$ cat config.mk
export PLATFORM = asap7
export DESIGN_NAME = cache_arbiter
export DESIGN_NICKNAME = d
export VERILOG_FILES = /design/src/rtl/cache_arbiter.sv
export SDC_FILE = /design/constraint.sdc
export NUM_CORES = 1
export LEC_CHECK = 0
export ABC_AREA = 1
export BUFFER_PORTS_ARGS = -buffer_cell BUFx2_ASAP7_75t_R
export CORE_ASPECT_RATIO = 1.25
export CORE_MARGIN = 2.5
export CORE_UTILIZATION = 42
export CORNER = WC
export DETAILED_ROUTE_END_ITERATION = 7
export GPL_TIMING_DRIVEN = 1
export PLACE_DENSITY = 0.67
export SYNTH_ARGS = -nofsm -noshare
export SYNTH_HDL_FRONTEND = slang
export SYNTH_SLANG_ARGS = --single-unit
$ cat constraint.sdc
# times in ps, capacitances in fF
create_clock -name sys_clk -period 520 [get_ports sys_clk]
set_clock_uncertainty 20 [all_clocks]
set_input_delay 26 -clock sys_clk [delete_from_list [all_inputs] [get_ports sys_clk]]
set_output_delay 26 -clock sys_clk [all_outputs]
set_load 1 [all_outputs]
$ cat src/rtl/cache_arbiter.sv
// Two-port arbiter sharing the SDRAM line cache device port between the CPU and the
// WOPI video fetcher: video priority with a CPU anti-starvation limit, plus an ack watchdog.
module cache_arbiter #(
    parameter int ADDR_W    = 17,
    parameter int DATA_W    = 8,
    parameter int VID_BURST = 4,
    parameter int TIMEOUT   = 255
) (
    input  logic              sys_clk,
    input  logic              reset,
    input  logic [ADDR_W-1:0] cpu_address,
    input  logic [DATA_W-1:0] cpu_data_write,
    input  logic              cpu_read_req,
    input  logic              cpu_write_req,
    output logic [DATA_W-1:0] cpu_data_read,
    output logic              cpu_read_ack,
    output logic              cpu_write_ack,
    input  logic [ADDR_W-1:0] vid_address,
    input  logic [DATA_W-1:0] vid_data_write,
    input  logic              vid_read_req,
    input  logic              vid_write_req,
    output logic [DATA_W-1:0] vid_data_read,
    output logic              vid_read_ack,
    output logic              vid_write_ack,
    output logic [ADDR_W-1:0] cache_address,
    output logic [DATA_W-1:0] cache_data_write,
    output logic              cache_read_req,
    output logic              cache_write_req,
    input  logic [DATA_W-1:0] cache_data_read,
    input  logic              cache_read_ack,
    input  logic              cache_write_ack,
    output logic              busy,
    output logic              timeout_err
);

    localparam logic [1:0] ARB_IDLE    = 2'd0;
    localparam logic [1:0] ARB_ISSUE   = 2'd1;
    localparam logic [1:0] ARB_WAIT    = 2'd2;
    localparam logic [1:0] ARB_RELEASE = 2'd3;

    localparam int SW = $clog2(VID_BURST + 1);
    localparam int WW = $clog2(TIMEOUT);
    localparam logic [SW-1:0] STREAK_MAX = SW'(VID_BURST);
    localparam logic [WW-1:0] WD_LAST    = WW'(TIMEOUT - 1);

    logic [1:0]        state_q, state_d;
    logic              owner_vid_q, owner_vid_d;
    logic              op_write_q, op_write_d;
    logic [ADDR_W-1:0] addr_q, addr_d;
    logic [DATA_W-1:0] wdata_q, wdata_d;
    logic              rd_req_q, rd_req_d;
    logic              wr_req_q, wr_req_d;
    logic [DATA_W-1:0] cpu_rdata_q, cpu_rdata_d;
    logic [DATA_W-1:0] vid_rdata_q, vid_rdata_d;
    logic              cpu_rack_q, cpu_rack_d;
    logic              cpu_wack_q, cpu_wack_d;
    logic              vid_rack_q, vid_rack_d;
    logic              vid_wack_q, vid_wack_d;
    logic              busy_q, busy_d;
    logic              terr_q, terr_d;
    logic [SW-1:0]     streak_q, streak_d;
    logic [WW-1:0]     wd_q, wd_d;

    logic              cpu_pend, vid_pend, grant_vid, grant_cpu, done;
    logic [DATA_W-1:0] rdata_sel;

    assign cpu_pend  = cpu_read_req | cpu_write_req;
    assign vid_pend  = vid_read_req | vid_write_req;
    // Video wins ties until it has taken VID_BURST grants in a row over a waiting CPU.
    assign grant_vid = vid_pend & (~cpu_pend | (streak_q != STREAK_MAX));
    assign grant_cpu = cpu_pend & ~grant_vid;
    assign done      = op_write_q ? cache_write_ack : cache_read_ack;
    assign rdata_sel = done ? cache_data_read : {DATA_W{1'b1}};

    always_comb begin
        state_d     = state_q;
        owner_vid_d = owner_vid_q;
        op_write_d  = op_write_q;
        addr_d      = addr_q;
        wdata_d     = wdata_q;
        rd_req_d    = 1'b0;
        wr_req_d    = 1'b0;
        cpu_rdata_d = cpu_rdata_q;
        vid_rdata_d = vid_rdata_q;
        cpu_rack_d  = 1'b0;
        cpu_wack_d  = 1'b0;
        vid_rack_d  = 1'b0;
        vid_wack_d  = 1'b0;
        terr_d      = terr_q;
        streak_d    = streak_q;
        wd_d        = wd_q;

        case (state_q)
            ARB_IDLE: begin
                if (!cpu_pend) begin
                    streak_d = '0;
                end
                if (grant_vid) begin
                    owner_vid_d = 1'b1;
                    op_write_d  = vid_write_req;
                    addr_d      = vid_address;
                    wdata_d     = vid_data_write;
                    rd_req_d    = ~vid_write_req;
                    wr_req_d    = vid_write_req;
                    state_d     = ARB_ISSUE;
                    if (cpu_pend && (streak_q != STREAK_MAX)) begin
                        streak_d = streak_q + 1'b1;
                    end
                end else if (grant_cpu) begin
                    owner_vid_d = 1'b0;
                    op_write_d  = cpu_write_req;
                    addr_d      = cpu_address;
                    wdata_d     = cpu_data_write;
                    rd_req_d    = ~cpu_write_req;
                    wr_req_d    = cpu_write_req;
                    state_d     = ARB_ISSUE;
                    streak_d    = '0;
                end
            end
            ARB_ISSUE: begin
                wd_d    = '0;
                state_d = ARB_WAIT;
            end
            ARB_WAIT: begin
                // A matching ack on the watchdog's last cycle still counts as a normal completion.
                if (done || (wd_q == WD_LAST)) begin
                    cpu_rack_d = ~owner_vid_q & ~op_write_q;
                    cpu_wack_d = ~owner_vid_q &  op_write_q;
                    vid_rack_d =  owner_vid_q & ~op_write_q;
                    vid_wack_d =  owner_vid_q &  op_write_q;
                    if (!op_write_q) begin
                        if (owner_vid_q) vid_rdata_d = rdata_sel;
                        else             cpu_rdata_d = rdata_sel;
                    end
                    if (!done) begin
                        terr_d = 1'b1;
                    end
                    state_d = ARB_RELEASE;
                end else begin
                    wd_d = wd_q + 1'b1;
                end
            end
            default: begin
                state_d = ARB_IDLE;
            end
        endcase

        busy_d = (state_d != ARB_IDLE);
    end

    always_ff @(posedge sys_clk) begin
        if (reset) begin
            state_q     <= ARB_IDLE;
            owner_vid_q <= 1'b0;
            op_write_q  <= 1'b0;
            addr_q      <= '0;
            wdata_q     <= '0;
            rd_req_q    <= 1'b0;
            wr_req_q    <= 1'b0;
            cpu_rdata_q <= '0;
            vid_rdata_q <= '0;
            cpu_rack_q  <= 1'b0;
            cpu_wack_q  <= 1'b0;
            vid_rack_q  <= 1'b0;
            vid_wack_q  <= 1'b0;
            busy_q      <= 1'b0;
            terr_q      <= 1'b0;
            streak_q    <= '0;
            wd_q        <= '0;
        end else begin
            state_q     <= state_d;
            owner_vid_q <= owner_vid_d;
            op_write_q  <= op_write_d;
            addr_q      <= addr_d;
            wdata_q     <= wdata_d;
            rd_req_q    <= rd_req_d;
            wr_req_q    <= wr_req_d;
            cpu_rdata_q <= cpu_rdata_d;
            vid_rdata_q <= vid_rdata_d;
            cpu_rack_q  <= cpu_rack_d;
            cpu_wack_q  <= cpu_wack_d;
            vid_rack_q  <= vid_rack_d;
            vid_wack_q  <= vid_wack_d;
            busy_q      <= busy_d;
            terr_q      <= terr_d;
            streak_q    <= streak_d;
            wd_q        <= wd_d;
        end
    end

    assign cpu_data_read    = cpu_rdata_q;
    assign vid_data_read    = vid_rdata_q;
    assign cpu_read_ack     = cpu_rack_q;
    assign cpu_write_ack    = cpu_wack_q;
    assign vid_read_ack     = vid_rack_q;
    assign vid_write_ack    = vid_wack_q;
    assign cache_address    = addr_q;
    assign cache_data_write = wdata_q;
    assign cache_read_req   = rd_req_q;
    assign cache_write_req  = wr_req_q;
    assign busy             = busy_q;
    assign timeout_err      = terr_q;

endmodule

Word-level counts from Yosys, hierarchy flattened
Index checks and enable logic that the tools add are counted.
Widths: inputs -> output; s select.
{"block": "totals", "register_bits": 64, "output_inout_bits": 49, "elab_cells": 80}
{"block": "classes", "n_addsub": 2, "n_eq_ne": 5, "muxes": 24, "bitwise_logic": 19, "reduce_logical": 13}
{"cell": "$mux 17", "n": 2}
{"cell": "$mux 8", "n": 4}
{"cell": "$pmux 8 s2", "n": 1}
{"cell": "$mux 3", "n": 4}
{"cell": "$not 1->1", "n": 10}
{"cell": "$mux 1", "n": 9}
{"cell": "$add 8x1->8 const B", "n": 1}
{"cell": "$eq 8x8->1 const B", "n": 1}
{"cell": "$reduce_and 4->1", "n": 2}
{"cell": "$and 1x1->1", "n": 6}
{"cell": "$mux 2", "n": 3}
{"cell": "$pmux 2 s3", "n": 1}
{"cell": "$reduce_bool 2->1", "n": 3}
{"cell": "$reduce_and 2->1", "n": 2}
{"cell": "$add 3x1->3 const B", "n": 1}
{"cell": "$ne 3x3->1 const B", "n": 1}
{"cell": "$or 1x1->1", "n": 3}
{"cell": "$reduce_and 3->1", "n": 1}
{"cell": "$reduce_or 3->1", "n": 1}
{"cell": "$eq 2x1->1 const B", "n": 1}
{"cell": "$eq 2x2->1 const B", "n": 1}
{"cell": "$logic_not 2->1", "n": 1}
{"cell": "$ne 2x2->1 const B", "n": 1}
{"cell": "$reduce_or 2->1", "n": 1}
{"cell": "2 further kinds", "n": 2}

Longest topological paths before layout
Gate-level depths: netlist of the first run.
{"block": "depth", "ltp_word": 10, "ltp_mapped": 9, "mapped_depth_nobuf": 7}

Least setup slack after synthesis of the first run
OpenSTA, ideal clock, no wires.
{"block": "synth_timing", "path_kind": "register to register", "from": "register op_write_q", "to": "register vid_rdata_q[0] (netlist: vid_data_read[0])", "setup_ps": 29.9, "arrival_ps": 346.0, "t_required_ps": 470.1, "setup_slack_ps": 124.2, "stages_incl_launch_ff": 9, "n_path_buf": 1, "synth_period_minus_slack_ps": 395.8, "cell_sequence": "DFFHQNx1 NAND2x2 INVx2 NOR2x2 OAI21x1 NAND2x2 BUFx12f OAI21x1 AOI21x1"}
{"block": "synth_between", "elab_chain_cells": 3, "elab_cells_between_ends": 5, "classes_between": "mux (2); bitwise (1); reduce/logical (2)"}
{"item": "from (decl)", "line_no": "48", "text": "logic op_write_q, op_write_d;"}
{"item": "from (signal assigned)", "line_no": "173", "text": "op_write_q <= op_write_d;"}
{"item": "$mux 1", "line_no": "72", "text": "assign done = op_write_q ? cache_write_ack : cache_read_ack;"}
{"item": "$logic_or 1x1->1", "line_no": "126", "text": "if (done || (wd_q == WD_LAST)) begin"}
{"item": "$reduce_and 4->1 (no source line)"}
{"item": "to (signal assigned)", "line_no": "179", "text": "vid_rdata_q <= vid_rdata_d;"}
{"item": "to (decl)", "line_no": "54", "text": "logic [DATA_W-1:0] vid_rdata_q, vid_rdata_d;"}
Parallel ways exist; a longest one is shown, timed or not.
A chain may end at the register's enable or synchronous reset.

Worst setup path in the final report of the first run
{"block": "layout_timing", "from": "register streak_q[0]", "to": "register addr_q[8] (netlist: cache_address[8])"}
{"block": "layout_between", "elab_chain_cells": 7, "elab_cells_between_ends": 8, "classes_between": "eq/ne (1); mux (1); bitwise (4); reduce/logical (2)"}
{"item": "from (decl)", "line_no": "61", "text": "logic [SW-1:0] streak_q, streak_d;"}
{"item": "from (signal assigned)", "line_no": "186", "text": "streak_q <= streak_d;"}
{"item": "$ne 3x3->1 (*)", "line_no": "70", "text": "assign grant_vid = vid_pend & (~cpu_pend | (streak_q != STREAK_MAX));"}
{"item": "$or 1x1->1 (*)", "line_no": "70"}
{"item": "$and 1x1->1 (*)", "line_no": "70"}
{"item": "$not 1->1", "line_no": "71", "text": "assign grant_cpu = cpu_pend & ~grant_vid;"}
{"item": "$and 1x1->1", "line_no": "71"}
{"item": "$reduce_bool 2->1 (no source line)"}
{"item": "$reduce_and 2->1 (no source line)"}
{"item": "to (signal assigned)", "line_no": "174", "text": "addr_q <= addr_d;"}
{"item": "to (decl)", "line_no": "49", "text": "logic [ADDR_W-1:0] addr_q, addr_d;"}
Every way passes the cells marked *; elsewhere a longest branch is shown, timed or not.

==> summary.md, run 1 <==
| Metric | Value |
|---|---|
| Post-DP Area | 61.2 um2 |
| CP endpoint kind | register |
| Sequential fraction of the synthesis area | 35.7% |
| CP Cell Sequence | NAND2x1, NOR2x1, AOI21x1, BUFx2, NOR2x1, BUFx2, OAI21x1, BUFx2 |
| Hpwl dp | 972 um |
| Htree depth | 3 |
| Clock root cell | BUFx4 |
| Reg power frac | 40.1% |
| Final Cell Area | 74.2 um2 |
| Hold_sp | vid_data_write[1] |
| Ys async rst share | 0% |
| Combinational Power Share | 33.6% |
| Crit path max-delay cell type | DFFHQNx1 |
| Most frequent cell after synthesis | OAI21x1 |
| Final Hold Fails | 0 |
| DRT Pass-1 Iters | 4 |
| TritonCTS clock tree | done |
| Synthesis Warnings | 1 |
| Via density | 5.81 |
| DRT iter0 DRCs | 46 |
| Setup violations, final | 0 |
| P_leak | 922 nW |
| Layout Nets | 747 |
| # Post-CTS Setup Buffers | 0 |
| Clk sink count | 64 |
| Slew margin rel. | 42.6% |
| Die H | 17.5 um |
| Dominant synthesized flop cell | DFFHQNx1 |
| Core box area | 121 um2 |
| Via count | 4,509 |
| VDD IR max | 1.66 mV |
| Seq cells post-synth | 64 |
| # IOs | 115 |
| WS Path Type | register to register |
| RSZ-0062 raised after global routing | no |
| Layout cell share with drive strength beyond 1 | 47.4% |
| First-pass GRT wire length | 2140 um |
| Post-Syn Area | 52.3 um2 |
| Die area | 262 um2 |
| Largest net degree at the start of global routing | 32 |
| Vias in the first global route | 4,352 |
| Die X | 15.0 um |
| Slew Viols, Final | 0 |
| Initial Util | 43.3% |
| Mean Syn Cell Area | 0.125 um2 |
| Antenna-violating nets left | 0 |
| Cell row count | 45 |
| MaxCap Viol Count | 0 |
| Reg clk slew, reported paths | 34 ps |
| WL M2 | 460 um |
| Critical Path Start Type | register |
| Worst skew pair latency | 90 ps |
| Library cells used by synthesis | 26 |
| Slowest stage delay, CP | 103 ps |
| TritonCTS buffer count | 9 |
| Largest cells by area after synthesis | DFFHQNx1 (36%), OAI21x1 (16%), NOR2x1 (7.9%) |
| Worst Setup SP | streak_q[0] |
| Switching share of total power | 32.5% |
| Post-route DRC violation count | 0 |
| Crit path max fanout | 16 |
| Clock power share | 26.3% |
| Fmax achieved | 2030 MHz |
| M4 routed WL | 223 um |
| Antenna cell count | 0 |
| Internal power | 0.239 mW |
| Port bufs | 114 |
| Setup TNS | 0 ps |
| Outcome | finished, final reports clean |
| Worst Hold Class | primary input to register |
| Final period utilization | 94.6% |
| DRT Wirelength | 1400 um |
| Cell accounting for the most synthesized area | DFFHQNx1 |
| PwrDens | 4800 mW/mm2 |
| Area share of the largest cell type after synthesis | 35.7% |
| DR WL M3 | 658 um |
| GP Congestion | 0.519 |
| Req. time, crit path | 571 ps |
| Final min period | 492 ps |
| Clk buf depth | 2 |
| Reg2reg start | streak_q[0] |
| Crit path DAT | 543 ps |
| GRT Overall Usage | 6.30% |
| Routed len/inst | 1.80 um |
| Post-Synthesis Cells | 420 |
| Synth top cells by count | OAI21x1 (72), INVx1 (69), DFFHQNx1 (64) |
| GR Overflow Total | 0 |
| Switching power of the nets | 0.116 mW |
| Most used cell, CP | BUFx2 |
| Area Overhead vs Synth | 41.8% |
| Mapped Nets | 486 |
| Slew @ Worst Pin | 184 ps |
power groups by stage:
stage	clock, mW	combinational, mW	sequential, mW
after global placement	0	0.0989	0.147
after CTS	0.0945	0.117	0.143
after floorplan	0	0.0787	0.146
after global routing	0.0983	0.126	0.143
after detailed placement	0	0.0994	0.147
final	0.0936	0.119	0.143
worst max-delay path: cells and delay by family, from the launching register on:
kind / cells / cell delay (ps)
AO/OA/AOI/OAI: 2 / 70
AND/OR/NAND/NOR: 3 / 101
buffers and inverters: 3 / 171
flip-flops: 1 / 103
final timing paths:
path         slack (ps)                  end  cells after the start
max reg2reg          28     cache_address[8]                      8
max                  28     cache_address[8]                      8
min                   1  cache_data_write[1]                      5
min reg2reg          72     vid_data_read[6]                      3
layer usage:
layer  up-vias  global-route usage [%]  part of all wire [%]
M1        1868                       -                     -
M2        2324                    11.6                    33
M3         262                    12.0                    47
M4          55                    5.31                    16
M5           0                    1.98                   4.0
M6           0                       0                     0
M7           -                       0                     0
area by class of cell:
cell class,instances,area (um2)
clock buffers,16,1.95
well taps,90,2.62
multi-input cells,258,27.6
flip-flops and latches,64,18.7
fillers,619,46.5
inverters,78,3.57
repair buffers,270,19.7
state kept, by name, summed over array words and instances (netlist names), 2 cells and up:
signal,cells
vid_data_read,8
cache_address,17
streak_q,3
cpu_data_read,8
cache_data_write,8
state_q,2
wd_q,8
placed cells by master (no fill, tap or decap):
| cell type | count |
|---|---|
| AND3x1 | 7 |
| AO21x1 | 12 |
| AND2x2 | 6 |
| NOR2x1 | 47 |
| NAND2x2 | 3 |
| INVx2 | 8 |
| BUFx3 | 3 |
| INVx1 | 69 |
| AND3x4 | 2 |
| NAND2x1 | 11 |
| OR4x1 | 1 |
| BUFx2 | 268 |
| OR3x1 | 26 |
| NAND3x1 | 16 |
| AO32x1 | 1 |
| XNOR2x2 | 1 |
| AOI21x1 | 35 |
| OAI21x1 | 72 |
| OR2x2 | 9 |
| OA21x2 | 6 |
| NOR2x2 | 3 |
| BUFx4 | 9 |
| DFFHQNx1 | 64 |
| INVx4 | 1 |
| BUFx4f | 3 |
| BUFx10 | 3 |
metrics by stage:
stage	setup slack, ps	instances	hold WS (ps)	power [mW]	util [%]
after floorplan	124	420	17.5	0.225	-
after global placement	61.0	609	45.3	0.246	50.7
after detailed placement	49.9	609	46.0	0.246	50.7
after CTS	37.9	752	-27.1	0.354	60.0
after global routing	13.2	776	0.612	0.368	61.4
final	27.9	776	1.25	0.356	61.4
kinds of logic (layout without fill, tap and decap cells):
family                 Yosys count  after routing  share of synthesized area [%]
buffers and inverters           98            364                           11.5
XOR/XNOR                         1              1                          0.307
AND/OR/NAND/NOR                131            131                           25.3
flip-flops                      64             64                           35.7
AO/OA/AOI/OAI                  126            126                           27.3
timing repair:
action	in CTS	in global routing
hold buffers	127	24
endpoints found under the hold margin	41	18
resized for setup	0	0
Note: power is estimated with default switching activity, not from simulation.
==> run 2, diff against run 1 <==
CORE_UTILIZATION = 54   (was 42)
PLACE_DENSITY = 0.83   (was 0.67)
==> run 2 against run 1 <==
  * Sequential share of layout area is essentially flat
  * Critical endpoint is now cache_address[6]
  * Clock power shrank 7.9%
  * Largest cell class unchanged
  * Final cell count is 0.64% lower
  * Via count rose by 6.4%
  * Global-route usage rose by 1.9 points
  * Highest routed layer is now M6
==> summary.md, run 2 (synthesized netlist as in run 1, its figures left out) <==
| Metric | Value |
|---|---|
| Outcome | finished, final reports clean (unchanged) |
| Antenna-violating nets left | 0 (unchanged) |
| Clk sink count | 64 (unchanged) |
| Antenna cell count | 0 (unchanged) |
| TritonCTS clock tree | done (unchanged) |
| Vias in the first global route | 4,576 (was 4,352) |
| Hpwl dp | 986 um (was 972 um) |
| GP Congestion | 0.556 (was 0.519) |
| TritonCTS buffer count | 9 (unchanged) |
| GRT Overall Usage | 8.23% (was 6.30%) |
| Critical R2R Capture | cache_address[6] (was cache_address[8]) |
| DRT Pass-1 Iters | 4 (unchanged) |
| Finished Layout Cells | 771 (was 776) |
| Hold depth | 5 (unchanged) |
| Hold Path Sink | cache_address[16] (was cache_data_write[1]) |
| Hold_sp | vid_address[16] (was vid_data_write[1]) |
| Reg2reg start | streak_q[0] (unchanged) |
| Layout Nets | 752 (was 747) |
| Most frequent cells in the layout | BUFx2 (271), OAI21x1 (72), INVx1 (69) (was BUFx2 (268), OAI21x1 (72), INVx1 (69)) |
| Leading cell type in the layout, fill and taps excluded | BUFx2 (unchanged) |
| First-pass GRT wire length | 2340 um (was 2140 um) |
| # Post-CTS Setup Buffers | 0 (unchanged) |
| Post-DP Area | 61.1 um2 (was 61.2 um2) |
| Initial Util | 55.4% (was 43.3%) |
| # IOs | 115 (unchanged) |
| Fmax achieved | 2040 MHz (was 2030 MHz) |
| Worst r2r path cells | 8 (unchanged) |
| Placed cells | 601 (was 609) |
| Crit path DAT | 545 ps (was 543 ps) |
| Port bufs | 114 (unchanged) |
| FF-to-FF setup slack | 30 ps (was 28 ps) |
| Core box area | 94.5 um2 (was 121 um2) |
| PwrDens | 4750 mW/mm2 (was 4800 mW/mm2) |
| Worst skew pair latency | 91 ps (was 90 ps) |
| DRT iter0 DRCs | 87 (was 46) |
| Htree depth | 3 (unchanged) |
| CP endpoint kind | register (unchanged) |
| Final Hold Fails | 0 (unchanged) |
| Largest register FFs | 17 (unchanged) |
| Clock root cell | BUFx4 (unchanged) |
| Largest net degree at the start of global routing | 39 (was 32) |
| WS Path Type | register to register (unchanged) |
| Reg clk slew, reported paths | 38 ps (was 34 ps) |
| Slew margin rel. | 36.3% (was 42.6%) |
| Area Overhead vs Synth | 41.7% (was 41.8%) |
| Die area | 221 um2 (was 262 um2) |
| Clk buf depth | 2 (unchanged) |
| DRT Wirelength | 1620 um (was 1400 um) |
| Slew Viols, Final | 0 (unchanged) |
| Via count | 4,796 (was 4,509) |
| Die H | 16.0 um (was 17.5 um) |
| Cell row count | 40 (was 45) |
| Final Cell Area | 74.1 um2 (was 74.2 um2) |
| Slew @ Worst Pin | 204 ps (was 184 ps) |
| Worst Hold Class | primary input to register (unchanged) |
| VDD IR max | 1.91 mV (was 1.66 mV) |
| Via density | 6.22 (was 5.81) |
| Die X | 13.8 um (was 15.0 um) |
| Setup TNS | 0 ps (unchanged) |
| RSZ-0062 raised after global routing | no (unchanged) |
| Final period utilization | 94.3% (was 94.6%) |
| GR Overflow Total | 0 (unchanged) |
| Setup violations, final | 0 (unchanged) |
| Crit path max fanout | 14 (was 16) |
| MaxCap Viol Count | 0 (unchanged) |
| Req. time, crit path | 575 ps (was 571 ps) |
| Layout cell share with drive strength beyond 1 | 47.8% (was 47.4%) |
| Routed len/inst | 2.10 um (was 1.80 um) |
| Final min period | 490 ps (was 492 ps) |
| P_leak | 928 nW (was 922 nW) |
| Post-route DRC violation count | 0 (unchanged) |
| Critical Path Start Type | register (unchanged) |
| Number of fill cells in the layout | 390 (was 619) |
-- run 2: changes by cell type in the layout (fill, tap and decap cells not counted), sizes merged --
cell / delta
INV: +1
BUF: +4
-- run 2: cell type report --
cell class	count	area, um2	share of cell area [%]
clock buffer	15	1.66	2.24
clock inverter	1	0.0729	0.0983
inverter	78	3.57	4.82
multi-input combinational	258	27.6	37.3
sequential	64	18.7	25.2
tap	80	2.33	3.15
timing repair buffer	275	20.2	27.2
-- run 2: layer usage --
layer	wire length, um	GRT usage (%)
M4	270	5.99
M6	1	0
M7	0	0
M2	465	14.0
M3	789	16.8
M5	94	3.48
-- run 2: worst max path at each step --
stage / start / end / slack (ps) / cells after the start
after global placement: op_write_q / vid_data_read[3] / 75 / 8
after global routing: streak_q[0] / cache_address[6] / 18 / 8
after detailed placement: op_write_q / vid_data_read[7] / 60 / 8
after floorplan: op_write_q / vid_data_read[0] / 124 / 8
after CTS: streak_q[0] / cache_address[4] / 27 / 8
final: streak_q[0] / cache_address[6] / 30 / 8
-- run 2: power by group --
| part | internal (mW) | switching (mW) | leakage [nW] | total [mW] |
|---|---|---|---|---|
| Sequential | 0.134 | 0.00854 | 171 | 0.143 |
| Clock | 0.0435 | 0.0427 | 28.6 | 0.0862 |
| Combinational | 0.0528 | 0.0693 | 728 | 0.123 |
| Total | 0.231 | 0.121 | 928 | 0.352 |
-- run 2: worst max-delay path, cell delays in order, from the launching register on --
cell	delay, ps
DFFHQNx1	104
NAND2x1	34
NOR2x1	26
AOI21x1	79
BUFx3	88
NOR2x1	30
BUFx2	36
OAI21x1	21
BUFx2	33
-- run 2: through the flow --
stage	hold slack (ps)	worst slack, ps	utilization, %	total power, mW
detailed placement	46.4	59.6	64.7	0.246
CTS	-27.1	27.3	76.2	0.344
finish	3.10	29.7	78.5	0.352
floorplan	17.5	124	-	0.225
global placement	45.2	74.8	64.7	0.245
global route	0.576	17.5	78.5	0.362
-- run 2: repair_timing --
item                                    CTS  global route
endpoints found under the setup margin    0             7
endpoints found under the hold margin    42            20
gates resized for setup                   0             1
hold buffers                            125            29
==> run 3, diff against run 2 <==
CORE_UTILIZATION = 50   (was 54)
CTS_CLUSTER_SIZE = 30   (was unset)
PLACE_DENSITY = 0.77   (was 0.83)
==> run 3 against run 2 <==
  * Hold slack improved by 0.17 ps
  * Register-to-register slack got worse by 7 ps
  * Highest routed layer is now M5
  * Utilization decreased by 4.7 points
  * Clock power increased by 3.1%
==> summary.md, run 3 (synthesized netlist as in run 1, its figures left out) <==
| Metric | Value |
|---|---|
| Setup TNS | 0 ps (unchanged) |
| Critical Path Start Type | register (unchanged) |
| Area Overhead vs Synth | 41.6% (was 41.7%) |
| Largest net degree at the start of global routing | 29 (was 39) |
| Reg clk slew, reported paths | 34 ps (was 38 ps) |
| GR Overflow Total | 0 (unchanged) |
| Die X | 14.1 um (was 13.8 um) |
| Most frequent cells in the layout | BUFx2 (271), OAI21x1 (72), INVx1 (69) (unchanged) |
| Post-route DRC violation count | 0 (unchanged) |
| DR WL M3 | 759 um (was 789 um) |
| MaxCap Viol Count | 0 (unchanged) |
| Internal power | 0.235 mW (was 0.231 mW) |
| Req. time, crit path | 572 ps (was 575 ps) |
| WL M2 | 468 um (was 465 um) |
| Final period utilization | 95.6% (was 94.3%) |
| Switching share of total power | 33.4% (was 34.2%) |
| Port bufs | 114 (unchanged) |
| Setup violations, final | 0 (unchanged) |
| GRT Overall Usage | 7.54% (was 8.23%) |
| Htree depth | 3 (unchanged) |
| Antenna cell count | 0 (unchanged) |
| Initial Util | 52.1% (was 55.4%) |
| DRT iter0 DRCs | 136 (was 87) |
| P_leak | 926 nW (was 928 nW) |
| Clock power share | 25.1% (was 24.5%) |
| Crit path max fanout | 23 (was 14) |
| Switching power of the nets | 0.119 mW (was 0.121 mW) |
| Antenna-violating nets left | 0 (unchanged) |
| Core box area | 100 um2 (was 94.5 um2) |
| DRT Pass-1 Iters | 4 (unchanged) |
| Final min period | 497 ps (was 490 ps) |
| Reg power frac | 40.4% (was 40.7%) |
| Clock root cell | BUFx4 (unchanged) |
| Cell row count | 41 (was 40) |
| Via count | 4,722 (was 4,796) |
| Fmax achieved | 2010 MHz (was 2040 MHz) |
| Slew margin rel. | 46.3% (was 36.3%) |
| Combinational Power Share | 34.5% (was 34.9%) |
| Layout cell share with drive strength beyond 1 | 47.5% (was 47.8%) |
| Vias in the first global route | 4,543 (was 4,576) |
| Pwr Total | 0.354 mW (was 0.352 mW) |
| Largest register FFs | 17 (unchanged) |
| First-pass GRT wire length | 2230 um (was 2340 um) |
| CP endpoint kind | register (unchanged) |
| Final Hold Fails | 0 (unchanged) |
| DRT Wirelength | 1580 um (was 1620 um) |
| Via density | 6.13 (was 6.22) |
| Hpwl dp | 965 um (was 986 um) |
| Slew @ Worst Pin | 172 ps (was 204 ps) |
| GP Congestion | 0.552 (was 0.556) |
| Outcome | finished, final reports clean (unchanged) |
| VDD IR max | 1.97 mV (was 1.91 mV) |
| Clk sink count | 64 (unchanged) |
| # IOs | 115 (unchanged) |
| Clk buf depth | 2 (unchanged) |
| Slew Viols, Final | 0 (unchanged) |
| M4 routed WL | 274 um (was 270 um) |
| Worst skew pair latency | 91 ps (about the same) |
| RSZ-0062 raised after global routing | no (unchanged) |
| Routed len/inst | 2.05 um (was 2.10 um) |
| TritonCTS buffer count | 9 (unchanged) |
| Crit path DAT | 550 ps (was 545 ps) |
| Worst Hold Class | primary input to register (unchanged) |
| WS Path Type | register to register (unchanged) |
| Die area | 233 um2 (was 221 um2) |
| Highest routed metal layer | M5 (was M6) |
| Layout Nets | 749 (was 752) |
| Die H | 16.4 um (was 16.0 um) |
| Leading cell type in the layout, fill and taps excluded | BUFx2 (unchanged) |
| TritonCTS clock tree | done (unchanged) |
| PwrDens | 4790 mW/mm2 (was 4750 mW/mm2) |
-- run 3: changes by cell type in the layout (fill, tap and decap cells not counted), sizes merged --
cell  change
BUF       -3
-- run 3: final cells by class --
class / instances / area [um2]
flip-flops and latches: 64 / 18.7
clock buffers: 15 / 1.75
fillers: 463 / 26.4
repair buffers: 272 / 20.0
well taps: 82 / 2.39
multi-input cells: 258 / 27.6
inverters: 78 / 3.57
clock inverters: 1 / 0.0729
-- run 3: per-stage QoR --
step	setup slack, ps	std cells	utilization, %	cell area, um2	hold WS [ps]
after global routing	10.1	770	73.8	74.1	0.790
after CTS	38.3	740	71.6	71.9	-27.2
after global placement	64.4	600	60.8	61.0	45.3
after floorplan	124	420	-	52.3	17.5
final	22.7	770	73.8	74.1	3.27
after detailed placement	53.4	600	60.8	61.0	45.9
-- run 3: worst paths after layout --
kind	from	endpoint	slack, ps	cells after the start
min reg2reg	vid_data_read[7]	vid_data_read[7]	73	3
min	vid_data_write[7]	cache_data_write[7]	3	5
max reg2reg	streak_q[0]	cache_address[3]	23	8
max	streak_q[0]	cache_address[3]	23	8
-- run 3: worst max-delay path, cell delays in order (launching register included) --
cell and delay [ps]:
DFFHQNx1 104, NAND2x1 35, NOR2x1 27, AOI21x1 72, BUFx5 97, NOR2x1 34
BUFx2 37, OAI21x1 18, BUFx2 31
-- run 3: power groups by stage --
| stage | clock, mW | combinational (mW) | sequential [mW] |
|---|---|---|---|
| 6_report | 0.0889 | 0.122 | 0.143 |
| 5_1_grt | 0.0924 | 0.128 | 0.144 |
| 4_1_cts | 0.0887 | 0.116 | 0.143 |
| 3_5_place_dp | 0 | 0.0993 | 0.147 |
| 3_3_place_gp | 0 | 0.0983 | 0.147 |
| 2_1_floorplan | 0 | 0.0787 | 0.146 |
-- run 3: what timing repair did --
item | in CTS | in global routing
endpoints found under the hold margin | 44 | 20
setup buffers | 0 | 0
resized for setup | 0 | 0
hold buffers | 124 | 30
endpoints found under the setup margin | 0 | 0
-- run 3: metal layers --
metal / up-vias / global-route usage [%]
M1: 1872 / -
M2: 2425 / 13.8
M3: 356 / 14.5
M4: 69 / 6.21
M5: 0 / 2.67
M6: 0 / 0
M7: - / 0
